`src/rtl/vga_scene_sequencer.sv`:
```
// Per-frame sequencer: bounces the text-block origin and cycles palette scenes.
// Optional macro SEQ_FADE_EN adds FADE_OUT/FADE_IN brightness stepping between scenes.
module vga_scene_sequencer #(
  parameter int unsigned X_MIN       = 10,
  parameter int unsigned X_MAX       = 280,
  parameter int unsigned Y_MIN       = 10,
  parameter int unsigned Y_MAX       = 420,
  parameter int unsigned X_INIT      = 100,
  parameter int unsigned Y_INIT      = 100,
  parameter logic [7:0]  HOLD_FRAMES = 8'd240,
  parameter logic [3:0]  FADE_STEP   = 4'd4
) (
  input  logic        clk,
  input  logic        rst_n,
  input  logic        vsync_n,
  input  logic [1:0]  speed_sel,
  input  logic        auto_en,
  input  logic        btn_next,
  output logic        frame_pulse,
  output logic [15:0] frame_cnt,
  output logic [8:0]  obj_x,
  output logic [8:0]  obj_y,
  output logic [1:0]  palette,
  output logic [1:0]  fade_level,
  output logic [1:0]  scene_state
);

  typedef enum logic [1:0] {
    SHOW     = 2'b00,
    FADE_OUT = 2'b01,
    SWITCH   = 2'b10,
    FADE_IN  = 2'b11
  } scene_e;

  localparam logic [9:0] XLO = 10'(X_MIN);
  localparam logic [9:0] XHI = 10'(X_MAX);
  localparam logic [9:0] YLO = 10'(Y_MIN);
  localparam logic [9:0] YHI = 10'(Y_MAX);

  if (FADE_STEP == 4'd0) begin : g_fade_step_chk
    $error("FADE_STEP must be at least 1");
  end

  logic        vs_q;
  logic        frame_pulse_q;
  logic [15:0] frame_cnt_q;
  logic [8:0]  x_q, y_q;
  logic        dir_x_q, dir_y_q;
  logic [1:0]  btn_q;
  scene_e      state_q;
  logic [1:0]  pal_q;
  logic [7:0]  hold_q;
`ifdef SEQ_FADE_EN
  logic [1:0]  fade_q;
  logic [3:0]  fade_cnt_q;
`endif

  logic        frame_w;
  logic        press_w;
  logic [1:0]  step_d;
  logic [9:0]  x_d, y_d;

  // Returns {dir_neg, pos}; the comparison is done one bit wider so pos+2 cannot wrap.
  function automatic logic [9:0] axis_step(input logic [8:0] pos, input logic dir_neg,
                                           input logic [1:0] step, input logic [9:0] lo,
                                           input logic [9:0] hi);
    logic [9:0] sum;
    logic [9:0] diff;
    sum       = {1'b0, pos} + {8'b0, step};
    diff      = {1'b0, pos} - {8'b0, step};
    axis_step = {dir_neg, pos};
    if (step != 2'd0) begin
      if (!dir_neg) begin
        if (sum >= hi) axis_step = {1'b1, hi[8:0]};
        else           axis_step = {1'b0, sum[8:0]};
      end else begin
        if ({1'b0, pos} <= lo + {8'b0, step}) axis_step = {1'b0, lo[8:0]};
        else                                  axis_step = {1'b1, diff[8:0]};
      end
    end
  endfunction

  assign frame_w = vs_q & ~vsync_n;
  assign press_w = btn_next & btn_q[0] & ~btn_q[1];

  always_comb begin
    step_d = 2'd0;
    case (speed_sel)
      2'b00:   step_d = 2'd1;
      2'b01:   step_d = 2'd2;
      2'b10:   step_d = {1'b0, frame_cnt_q[0]};
      default: step_d = 2'd0;
    endcase
  end

  always_comb begin
    x_d = axis_step(x_q, dir_x_q, step_d, XLO, XHI);
    y_d = axis_step(y_q, dir_y_q, step_d, YLO, YHI);
  end

  always_ff @(posedge clk or negedge rst_n) begin
    if (!rst_n) begin
      vs_q          <= 1'b1;
      frame_pulse_q <= 1'b0;
      frame_cnt_q   <= '0;
      x_q           <= 9'(X_INIT);
      y_q           <= 9'(Y_INIT);
      dir_x_q       <= 1'b0;
      dir_y_q       <= 1'b0;
      btn_q         <= '0;
    end else begin
      vs_q          <= vsync_n;
      frame_pulse_q <= frame_w;
      if (frame_w) begin
        frame_cnt_q      <= frame_cnt_q + 16'd1;
        {dir_x_q, x_q}   <= x_d;
        {dir_y_q, y_q}   <= y_d;
        btn_q            <= {btn_q[0], btn_next};
      end
    end
  end

  always_ff @(posedge clk or negedge rst_n) begin
    if (!rst_n) begin
      state_q    <= SHOW;
      pal_q      <= '0;
      hold_q     <= '0;
`ifdef SEQ_FADE_EN
      fade_q     <= '1;
      fade_cnt_q <= '0;
`endif
    end else if (frame_w) begin
      case (state_q)
        SHOW: begin
          if (press_w || (auto_en && hold_q == HOLD_FRAMES - 8'd1)) begin
            hold_q  <= '0;
`ifdef SEQ_FADE_EN
            state_q <= FADE_OUT;
`else
            state_q <= SWITCH;
`endif
          end else if (hold_q != '1) begin
            hold_q <= hold_q + 8'd1;
          end
        end
        SWITCH: begin
          pal_q  <= pal_q + 2'd1;
          hold_q <= '0;
`ifdef SEQ_FADE_EN
          fade_cnt_q <= '0;
          state_q    <= FADE_IN;
`else
          state_q    <= SHOW;
`endif
        end
`ifdef SEQ_FADE_EN
        FADE_OUT: begin
          if (fade_cnt_q == FADE_STEP - 4'd1) begin
            fade_cnt_q <= '0;
            if (fade_q == 2'd0) state_q <= SWITCH;
            else                fade_q  <= fade_q - 2'd1;
          end else begin
            fade_cnt_q <= fade_cnt_q + 4'd1;
          end
        end
        FADE_IN: begin
          if (fade_cnt_q == FADE_STEP - 4'd1) begin
            fade_cnt_q <= '0;
            fade_q     <= fade_q + 2'd1;
            if (fade_q == 2'd2) begin
              state_q <= SHOW;
              hold_q  <= '0;
            end
          end else begin
            fade_cnt_q <= fade_cnt_q + 4'd1;
          end
        end
`endif
        default: state_q <= SHOW;
      endcase
    end
  end

  assign frame_pulse = frame_pulse_q;
  assign frame_cnt   = frame_cnt_q;
  assign obj_x       = x_q;
  assign obj_y       = y_q;
  assign palette     = pal_q;
  assign scene_state = state_q;
`ifdef SEQ_FADE_EN
  assign fade_level  = fade_q;
`else
  assign fade_level  = 2'd3;
`endif

endmodule

```
`config.mk`:
```
export PLATFORM = ihp-sg13g2
export DESIGN_NAME = vga_scene_sequencer
export DESIGN_NICKNAME = d
export VERILOG_FILES = /design/src/rtl/vga_scene_sequencer.sv
export SDC_FILE = /design/constraint.sdc
export NUM_CORES = 1
export LEC_CHECK = 0
export ABC_AREA = 1
export BUFFER_PORTS_ARGS = -buffer_cell sg13g2_buf_2
export CORE_MARGIN = 22
export CORE_UTILIZATION = 55
export CTS_BUF_LIST = sg13g2_buf_4 sg13g2_buf_8 sg13g2_buf_16
export CTS_CLUSTER_SIZE = 6
export DETAILED_ROUTE_END_ITERATION = 12
export PLACE_DENSITY = 0.85
export SYNTH_ARGS = -nofsm -noshare
export SYNTH_HDL_FRONTEND = slang
export SYNTH_SLANG_ARGS = --single-unit
```
`constraint.sdc`:
```
create_clock -name clk -period 2.99 [get_ports clk]
set_input_delay 0.4485 -clock clk [delete_from_list [all_inputs] [get_ports clk]]
set_output_delay 0.4485 -clock clk [all_outputs]
set_load 0.01 [all_outputs]
```
# Yosys cells after proc, flatten, opt, wreduce, memory -nomap -nowiden
# Cells that the tools add are included.
# classes
add_sub_neg,8
magnitude_cmp,4
n_eq_ne,7
n_mux,12
n_bitwise,5
n_reduce_logical,10
# op_table
op,n
$mux 10,6
$add 9x2->10,2
$ge 10x9->1 const B,2
$sub 9x2->9,2
$add 16x1->16 const B,1
$mux 8,2
$pmux 8 s2,1
$le 9x10->1,1
$le 9x5->1,1
$add 8x1->8 const B,1
$eq 8x8->1 const B,1
$ne 8x8->1 const B,1
$pmux 2 s3,1
$reduce_and 2->1,3
$add 4x2->5 const A,1
$eq 2x2->1 const B,2
$logic_not 2->1,2
$mux 2,2
$reduce_bool 2->1,2
$and 1x1->1,3
$ne 3x3->1 const B,1
$reduce_and 3->1,1
$add 2x1->2 const B,1
$eq 2x1->1 const B,1
other kinds (4),5
# word_totals
regBits,52
inputBits,7
output_inout_bits,41
word_cells,57

# Longest topological paths before layout
# Gate-level depths: netlist of the first run.
# depth
ltp_word,6
ltp_mapped,15
mapped_depth_nobuf,15

# Worst setup path before layout of the first run
# OpenSTA, ideal clock, no wires.
# synth_timing
path_kind,input to register
startpoint,in vsync_n
endpoint,"reg frame_cnt_q[15], in the netlist frame_cnt[15]"
setup_ns,0.123
arrival_time_ns,1.609
required_time_ns,2.867
slack_ns,1.258
path_stages,13
n_path_buf,0
cell_sequence,nor2_2 -> nand3b_1 -> nor2b_2 -> nand2_2 -> nor2b_2 -> nand2_2 -> nor2b_2 -> nand2_2 -> nor2b_2 -> nand3_1 -> nor2b_2 -> nand3_1 -> xnor2_1
# synth_between
elab_chain_cells,2
# synth_lines
element,line,source
start: declaration,15,"input logic vsync_n,"
$not 1->1,83,assign frame_w = vs_q & ~vsync_n;
$and 1x1->1,83,
end signal: assignment,115,frame_cnt_q <= frame_cnt_q + 16'd1;
end: declaration,46,logic [15:0] frame_cnt_q;
# Every way passes these cells.
# A chain may end at the register's enable or synchronous reset.

# Final worst setup path of the first run
# layout_timing
startpoint,in speed_sel[1]
endpoint,"reg y_q[3], in the netlist obj_y[3]"
# layout_between
elab_chain_cells,6
word_cells_on_any_way,14
classes_between,3 x add/sub; 2 x order compare; 2 x eq/ne; 4 x mux; 3 x reduce/logical
# layout_lines
element,line,source
start: declaration,16,"input logic [1:0] speed_sel,"
"$eq 2x2->1, or another cell as far along",88,case (speed_sel)
$pmux 2 s3 (*),88,
$add 9x2->10 / $add 4x2->5 (equally long branches),"69, 77",
$ge 10x9->1 / $le 9x5->1 (equally long branches),"74, 77",
$mux 10 (on tied branches),"74, 77",
$mux 10,73,if (!dir_neg) begin
end signal: assignment,107,y_q <= 9'(Y_INIT);
end signal: assignment,117,"{dir_y_q, y_q} <= y_d;"
end: declaration,47,"logic [8:0] x_q, y_q;"
# Every way passes the cells marked *; elsewhere a longest branch is shown, timed or not.

==> run_results.csv, run 1 <==
group,metric,value,unit
synthesis,syn_area,5290,sq um
sta,fin_crit,1.82,ns
pwr,p_leak,235,nW
setup_path,arrival,1.93,ns
die,dieArea,20200,sq um
sta,worstMarginPinSlew,0.295,ns
final_layout,areaGrowthSynthToFinish,11.4,%
cts,hold_buffers,0,
synthesis,synth-xor-area-share,7.69,%
route,postRouteAntennaNets,0,
synthesis,yosysWarnings,1,
place,gp_congestion,0.484,
cts,ctsHtreeMaxLevel,3,
sta,hold_viol_final,0,
cts,postCtsSetupRepairBufs,0,
route,via_per_inst,5.87,
final_layout,seq_area,2500,sq um
setup_path,path_cells,"buf_2, inv_1, nand2_1, nand2_1, nand2_2, nand2_1, nand2_2, nand3_1, nor2_1, nand3_1, a21oi_1, nand3_1, nand3_1, nand2_1",
global_route,antenna_found_initial,0,
sta,maxSlewHeadroom,88.2,%
cts,cts_made_buffers,9,
hold_path,hp-class,"reg2reg",
synthesis,ys_ff_latch,51,
synthesis,synth.avg_cell_area,14.3,sq um
global_route,grt_pass1_vias,2522,
route,drtPass1Iterations,4,
die,num_tap_cells,0,
synthesis,netlist_instances,371,
route,wl_metal2,5.19,mm
setup_path,crit_fanout,5,
sta,final_max_slew_viol_count,0,
route,wirelength,9.51,mm
synthesis,muxShareOfSynthArea,0.343,%
sta,fmax,0.549,GHz
die,die_w,142,um
cts,cts.sinks,51,
pwr,total_power,2.34,mW
sta,rsz0062_at_grt,"no",
die,die_height,142,um
synthesis,ys_types,27,
global_route,track_usage,6.63,%
sta,final.period_utilization,60.9,%
pwr,power_density,397,nW/um^2
synthesis,synthSimpleGateAreaFrac,27.2,%
route,maxUsedRoutingLayer,"Metal4",
synthesis,synth_comb_area_leader,"simple AND/OR/NAND/NOR gates",
die,initial_core_util,57.1,%
final_layout,final_nets,439,
cts,clock_latency,0.23,ns
final_layout,antennaDiodeCount,0,
global_route,grt_pass1_wl,15.0,mm
setup_path,critical-path-max-stage-delay,0.24,ns
die,io_pins,48,
cts,cts_tree,"done",
die,coreArea,9250,sq um
route,drt-wirelength-per-cell,21.9,um
cts,clk_pin_slew_worst_paths,0.05,ns
setup_path,slowest_stage,"nand3_1",
global_route,overflow,0,
sta,setup_viol,0,
route,drtIter0Drc,150,
outcome,status,"complete, no violations",
sta,tns,0,ns
place,port_buffers,44,
sta,drv_fanout,0,
sta,skew,0.00634,ns
setup_path,end_kind,"flip-flop",
final_layout,nFillCells,501,
cts,clk_path_buf_depth,2,
flow_run,cap_viol_max_count,0,
final_layout,drive_gt1_share,14.9,%
pwr,vdd_drop_max,3.35,mV
route,route.metal3.wl,4.14,mm
die,num_rows,25,
route,route.metal4.wl,182,um
place,dp_hpwl,7.47,mm
cts,cts_resized,0,
setup_path,start_kind,"primary input",
route,via_count,2554,
setup_path,crit_type,"in2reg",
setup_path,cp.required,3.10,ns
final_layout,multi_input_area,2500,sq um
synthesis,yosysSeqAreaShare,47.3,%
route,drc,0,
cts,root_buffer,"buf_4",
global_route,grt_max_degree,9,
synthesis,synth-compound-area-share,12.0,%
placed cells by master, fill, tap and decap left out:
cell,count
a21oi_1,27
o21ai_1,24
nor3_1,8
inv_1,46
nand4_1,3
tiehi,2
nand2_2,5
a221oi_1,1
a22oi_1,11
nor2b_2,5
nor4_1,2
nand3b_1,1
buf_4,9
nand3_1,28
xnor2_1,21
nor2_2,2
buf_2,44
and3_1,1
xor2_1,7
tielo,1
nand2_1,75
nand2b_1,5
nor2b_1,7
dfrbpq_1,51
and2_1,1
nor2_1,32
a21o_1,3
buf_1,12
mux2_1,1
where the power goes:
group | internal (mW) | switching (mW) | total (mW)
registers | 1.20 | 0.146 | 1.35
clock network | 0.116 | 0.151 | 0.268
logic | 0.307 | 0.417 | 0.724
total | 1.62 | 0.714 | 2.34
stage by stage:
step	hold slack [ns]	setup WS, ns	cell area [sq um]	utilization, %	cells
final	0.287	1.17	5890	63.6	435
after global routing	0.305	1.02	5890	63.6	435
after CTS	0.290	1.18	5890	63.6	435
after detailed placement	0.272	0.951	5730	61.9	421
after global placement	0.271	0.995	5730	61.9	421
after floorplan	0.264	1.26	5290	-	372
cells in the mapped netlist:
cell	count	share of area, %
nor2b_1	7	1.2
tielo	1	0.14
o21ai_1	24	4.1
tiehi	1	0.14
nor3_1	8	1.4
nor2_1	32	4.4
a22oi_1	11	2.3
mux2_1	1	0.34
nand2_2	5	1.0
buf_1	7	0.96
xor2_1	7	1.9
nand4_1	3	0.62
dfrbpq_1	51	47
and2_1	1	0.17
xnor2_1	21	5.8
inv_1	41	4.2
nor2b_2	5	1.2
nand2b_1	5	0.86
nand2_1	75	10
nand3_1	28	4.8
and3_1	1	0.24
nor4_1	2	0.41
a21oi_1	27	4.6
nand3b_1	1	0.24
nor2_2	2	0.41
a221oi_1	1	0.27
a21o_1	3	0.72
critical path, delay by kind of cell:
| family | cells | cell delay (ns) |
|---|---|---|
| simple gates | 11 | 1.19 |
| compound gates | 1 | 0.15 |
| buf+inv | 2 | 0.14 |
sequential cells by signal (all words and copies together) (netlist names):
name	cells
dir_x_q	1
frame_pulse	1
obj_x	9
scene_state	1
btn_q	2
palette	2
frame_cnt	16
obj_y	9
hold_q	8
vs_q	1
dir_y_q	1
layout make-up:
type	instances	share of cell area, %
timing repair buffer	56	8.26
sequential	51	42.4
tie	3	0.370
inverter	41	3.79
clock buffer	9	2.22
multi-input combinational	270	42.5
clock inverter	5	0.462
metal layers:
| metal | up-vias | global-route usage (%) |
|---|---|---|
| Metal1 | 1373 | - |
| Metal5 | - | 0 |
| Metal3 | 43 | 10.1 |
| Metal2 | 1138 | 17.3 |
| Metal4 | 0 | 0 |
path summary, 6_finish.rpt:
check | endpoint | from | depth (start not counted) | slack [ns]
setup / recovery | obj_y[3] | speed_sel[1] | 14 | 1.17
hold / removal | palette[1] | palette[1] | 1 | 0.29
setup reg to reg | obj_x[7] | frame_cnt[0] | 10 | 1.23
hold reg to reg | palette[1] | palette[1] | 1 | 0.29
max in group asynchronous | frame_cnt[14] | rst_n | 4 | 1.85
min in group asynchronous | obj_x[7] | rst_n | 1 | 0.43
cell families (layout without fill, tap and decap cells):
group | count (synthesis) | after routing
and+or+nand+nor | 175 | 175
AOI/OAI and AO/OA | 66 | 66
DFF | 51 | 51
buffers and inverters | 48 | 111
xor gates and xnor gates | 28 | 28
other | 2 | 3
muxes | 1 | 1
Note: power is estimated with default switching activity, not from simulation.
==> run 2: changes to the inputs <==
Settings changed: CORE_UTILIZATION 55 to 52, PLACE_DENSITY 0.85 to 0.84.
Clock period 2.99 ns to 1.5 ns, I/O delays scaled along.
==> run_results.csv, run 2 (same netlist as run 1, synthesis figures left out) <==
group,metric,value,unit
sta,tns,0,ns
setup_path,rr_endpoint,"obj_x[8]",
setup_path,critPathTopFamily,"simple AND/OR/NAND/NOR gates",
final_layout,antennaDiodeCount,0,
setup_path,end_kind,"flip-flop",
die,die_w,145,um
die,coreArea,9860,sq um
sta,hold_viol_final,0,
final_layout,final_cell_mix,"buf_1, nand2_1, buf_2, dfrbpq_1, inv_1",
global_route,track_usage,6.87,%
final_layout,layoutNonFillerInstCount,500,
setup_path,slowest_stage,"dfrbpq_2",
route,route.metal3.wl,4.42,mm
final_layout,multi_input_area,2610,sq um
final_layout,drive_gt1_share,20.6,%
pwr,power_density,760,nW/um^2
sta,setup_viol,0,
route,drc,0,
die,dieArea,21000,sq um
cts,clk_pin_slew_worst_paths,0.05,ns
sta,skew,0.00702,ns
route,route.metal4.wl,529,um
outcome,status,"complete, no violations",
sta,worstMarginPinSlew,0.234,ns
place,placed_cells,472,
cts,cts_tree,"done",
final_layout,areaGrowthSynthToFinish,23.1,%
final_layout,seq_area,2510,sq um
cts,clock_latency,0.24,ns
setup_path,start_kind,"flip-flop",
flow_run,cap_viol_max_count,0,
setup_path,critical-path-max-stage-delay,0.22,ns
hold_path,hold_start,"vsync_n",
hold_path,hp-class,"in2reg",
setup_path,path_common_cell,"nand2_1",
route,drtPass1Iterations,4,
cts,ctsHtreeMaxLevel,3,
sta,final.period_utilization,97.9,%
route,wl_metal2,6.22,mm
route,drt-wirelength-per-cell,22.3,um
place,dp_hpwl,8.48,mm
cts,clk_path_buf_depth,2,
sta,maxSlewHeadroom,90.7,%
route,via_count,2884,
pwr,vdd_drop_max,8.41,mV
route,via_per_inst,5.77,
setup_path,path_cells,"inv_2, nand2_1, nand2_1, nand2_1, o21ai_1, nand4_1, nor2_1, nand2_1, nor2_1, nor2_1, nor3_1, a21o_1",
sta,rsz0062_at_grt,"yes",
setup_path,r2r.worst_path.cells,12,
setup_path,crit_end,"obj_x[8]",
sta,fin_crit,1.47,ns
setup_path,startpoint,"obj_x[1]",
setup_path,crit-reg2reg-launch,"obj_x[1]",
sta,final_max_slew_viol_count,0,
setup_path,reg2reg_setup_slack,0.03,ns
final_layout,final_common_cell,"buf_1",
die,die_height,145,um
setup_path,arrival,1.59,ns
sta,fmax,0.681,GHz
die,initial_core_util,53.6,%
global_route,grt_pass1_vias,2784,
route,drtIter0Drc,238,
cts,cts_made_buffers,9,
route,wirelength,11.2,mm
final_layout,utilization,66.0,%
cts,root_buffer,"buf_4",
die,num_tap_cells,0,
setup_path,crit_type,"reg2reg",
final_layout,final_nets,504,
setup_path,crit_buf_inv,1,
place,gp_congestion,0.499,
global_route,grt_max_degree,9,
place,place_area,6110,sq um
pwr,p_leak,243,nW
die,num_rows,26,
setup_path,cp.depth,12,
final_layout,largest_register_ffs,16,
global_route,antenna_found_initial,0,
global_route,overflow,0,
final_layout,post-route-cell-area,6510,sq um
sta,drv_fanout,0,
setup_path,crit_fanout,4,
global_route,grt_pass1_wl,16.7,mm
cts,cts.sinks,51,
setup_path,cp.required,1.62,ns
die,io_pins,48,
place,port_buffers,44,
route,postRouteAntennaNets,0,
final_layout,nFillCells,505,
sta,timing.hold.ws,0.120,ns
## run 2: area by class of cell
class | instances | share of cell area [%]
timing repair buffer | 121 | 15.1
tie | 3 | 0.335
multi-input combinational | 270 | 40.2
sequential | 51 | 38.5
clock buffer | 9 | 2.01
clock inverter | 5 | 0.418
inverter | 41 | 3.49
## run 2: how the worst min path moves through the flow
stage / cells after the start / end
after floorplan: 2 / hold_q[1]
after global placement: 1 / frame_cnt[15]
after detailed placement: 1 / frame_cnt[15]
after CTS: 2 / vs_q
after global routing: 2 / vs_q
final: 2 / vs_q
## run 2: report_power, final
| part | internal (mW) | switching (mW) |
|---|---|---|
| Clock | 0.231 | 0.297 |
| Sequential | 2.41 | 0.280 |
| Combinational | 0.747 | 0.983 |
## run 2: what timing repair did
| action | 4_1_cts | 5_1_grt |
|---|---|---|
| hold buffers | 0 | 0 |
| endpoints found under the setup margin | 4 | 30 |
| gates resized for setup | 1 | 34 |
| pin swaps | 0 | 10 |
| setup buffers | 1 | 14 |
## run 2: through the flow
step | power [mW] | worst slack (ns)
floorplan | 3.61 | 0.00189
global placement | 4.24 | -0.0539
detailed placement | 4.32 | -0.133
CTS | 4.84 | 0.00893
global route | 5.22 | -0.130
finish | 4.94 | 0.0319
## run 2: layer usage
| layer | track usage [%] | vias to the layer above | share of wire (%) |
|---|---|---|---|
| Metal5 | 0 | - | 0 |
| Metal4 | 0 | 0 | 4.7 |
| Metal3 | 9.80 | 99 | 40 |
| Metal2 | 18.8 | 1276 | 56 |
| Metal1 | - | 1509 | - |
## run 2: worst register-to-register path, stage by stage, from the launching register on
cell and delay [ns]:
dfrbpq_2 0.22, inv_2 0.05, nand2_1 0.07, nand2_1 0.06, nand2_1 0.07, o21ai_1 0.07
nand4_1 0.20, nor2_1 0.16, nand2_1 0.14, nor2_1 0.08, nor2_1 0.05, nor3_1 0.09
a21o_1 0.09
==> run 3: changes to the inputs <==
Settings changed: ABC_AREA 1 to 0.
==> run_results.csv, run 3 <==
group,metric,value,unit
synthesis,yosysSeqAreaShare,44.6,%
pwr,power_density,638,nW/um^2
sta,maxSlewHeadroom,85.9,%
synthesis,muxShareOfSynthArea,0.971,%
synthesis,synth_common_cells,"dfrbpq_1, o21ai_1, nand2_1",
final_layout,antennaDiodeCount,0,
synthesis,ys_types,31,
setup_path,cp.required,1.60,ns
synthesis,synth_top_cell_by_area,"dfrbpq_1",
route,drtPass1Iterations,5,
cts,clk_path_buf_depth,2,
synthesis,yosysWarnings,1,
final_layout,areaGrowthSynthToFinish,13.1,%
sta,hold_viol_final,0,
hold_path,holdPathStages,2,
outcome,status,"complete, no violations",
die,initial_core_util,53.0,%
setup_path,start_kind,"flip-flop",
sta,final.period_utilization,97.3,%
synthesis,synth-xor-area-share,6.48,%
die,die_w,148,um
synthesis,synth.area.top_cells,"dfrbpq_1, o21ai_1, xnor2_1",
die,num_tap_cells,0,
global_route,grt_pass1_wl,18.1,mm
setup_path,reg2reg_setup_slack,0.04,ns
synthesis,syn_area,5600,sq um
place,port_buffers,44,
sta,setup_viol,0,
route,drtIter0Drc,282,
final_layout,final_common_cell,"dfrbpq_1",
route,via_per_inst,6.76,
sta,fin_crit,1.46,ns
cts,clock_latency,0.24,ns
hold_path,hp-class,"in2reg",
final_layout,post-route-cell-area,6340,sq um
route,drt-wirelength-per-cell,24.5,um
die,dieArea,21900,sq um
sta,tns,0,ns
sta,worstMarginPinSlew,0.354,ns
die,num_rows,27,
cts,cts_resized,0,
synthesis,synth-compound-area-share,19.2,%
global_route,antenna_found_initial,0,
global_route,grt_pass1_vias,2955,
route,drc,0,
pwr,total_power,4.04,mW
place,dp_hpwl,8.61,mm
setup_path,crit_type,"reg2reg",
final_layout,layoutNonFillerInstCount,455,
sta,drv_fanout,0,
place,place_area,6160,sq um
synthesis,yosysTopAreaCellShare,44.6,%
synthesis,synth.avg_cell_area,14.9,sq um
final_layout,final_nets,459,
setup_path,crit-reg2reg-launch,"obj_x[6]",
setup_path,r2r.worst_path.cells,6,
final_layout,largest_register_ffs,16,
final_layout,drive_gt1_share,13.8,%
cts,ctsHtreeMaxLevel,3,
synthesis,netlist_instances,375,
sta,fmax,0.685,GHz
die,io_pins,48,
die,die_height,148,um
setup_path,rr_endpoint,"obj_x[6]",
route,postRouteAntennaNets,0,
cts,hold_buffers,0,
place,gp_congestion,0.509,
final_layout,final_cell_mix,"dfrbpq_1, buf_2, o21ai_1, buf_1, inv_1",
cts,cts_made_buffers,9,
pwr,p_leak,297,nW
setup_path,arrival,1.56,ns
global_route,track_usage,7.07,%
sta,final_max_slew_viol_count,0,
synthesis,ys_ff_latch,51,
pwr,vdd_drop_max,4.19,mV
cts,cts.sinks,51,
hold_path,min_to,"vs_q",
global_route,grt_max_degree,9,
flow_run,cap_viol_max_count,0,
route,via_count,3076,
setup_path,crit_fanout,7,
synthesis,synth.most_common_cell,"dfrbpq_1",
final_layout,multi_input_area,2800,sq um
cts,root_buffer,"buf_4",
place,placed_cells,441,
hold_path,hold_start,"vsync_n",
cts,cts_tree,"done",
final_layout,nFillCells,564,
final_layout,seq_area,2500,sq um
route,wirelength,11.2,mm
global_route,overflow,0,
synthesis,synth_comb_area_leader,"simple AND/OR/NAND/NOR gates",
sta,skew,0.00819,ns
setup_path,end_kind,"flip-flop",
synthesis,synthFlopType,"dfrbpq_1",
cts,clk_pin_slew_worst_paths,0.05,ns
die,coreArea,10600,sq um
synthesis,synthSimpleGateAreaFrac,23.0,%
cts,postCtsSetupRepairBufs,0,
## run 3: report_power, final
part | switching [mW] | internal (mW) | total [mW]
Sequential | 0.226 | 2.24 | 2.46
Combinational | 0.585 | 0.456 | 1.04
Clock | 0.306 | 0.232 | 0.538
## run 3: per-layer routing
metal / routed length, um / GRT usage (%) / share of wire [%]
Metal4: 570 / 0 / 5.1
Metal2: 5530 / 17.7 / 50
Metal3: 5050 / 11.3 / 45
Metal5: 12 / 0 / 0.11
## run 3: layout make-up
type | instances | share of cell area (%)
Clock buffer | 9 | 2.06
Clock inverter | 5 | 0.429
Timing Repair Buffer | 86 | 11.3
Multi-Input combinational cell | 274 | 44.1
Sequential cell | 51 | 39.4
Tie cell | 3 | 0.344
Inverter | 27 | 2.32
## run 3: critical path, stage by stage (launching register included)
cell and delay, ns:
dfrbpq_1 0.26, nand2b_1 0.16, nor4_1 0.27, a22oi_1 0.22, nand2_1 0.18, o21ai_1 0.11
a221oi_1 0.13
## run 3: logic make-up (layout without fill, tap and decap cells)
family | after synthesis | count (layout)
AND/OR/NAND/NOR | 143 | 143
AO/OA/AOI/OAI | 103 | 103
flip-flops | 51 | 51
buffers and inverters | 48 | 127
XOR/XNOR | 25 | 25
multiplexers | 3 | 3
other | 2 | 3
## run 3: worst max-delay path by stage
stage	from	endpoint	slack, ns
2_1_floorplan	frame_cnt[0]	obj_y[6]	0.16
3_3_place_gp	speed_sel[0]	obj_x[7]	0.05
3_5_place_dp	speed_sel[0]	obj_y[7]	-0.03
4_1_cts	frame_cnt[0]	obj_y[7]	0.06
5_1_grt	obj_x[6]	obj_x[6]	-0.09
6_report	obj_x[6]	obj_x[6]	0.04
## run 3: stage by stage
stage / worst slack (ns) / hold slack, ns / util (%)
after detailed placement: -0.0286 / 0.275 / 58.2
final: 0.0406 / 0.120 / 59.9
after floorplan: 0.164 / 0.266 / -
after global routing: -0.0935 / 0.0916 / 59.9
after global placement: 0.0458 / 0.269 / 58.2
after CTS: 0.0560 / 0.108 / 59.7
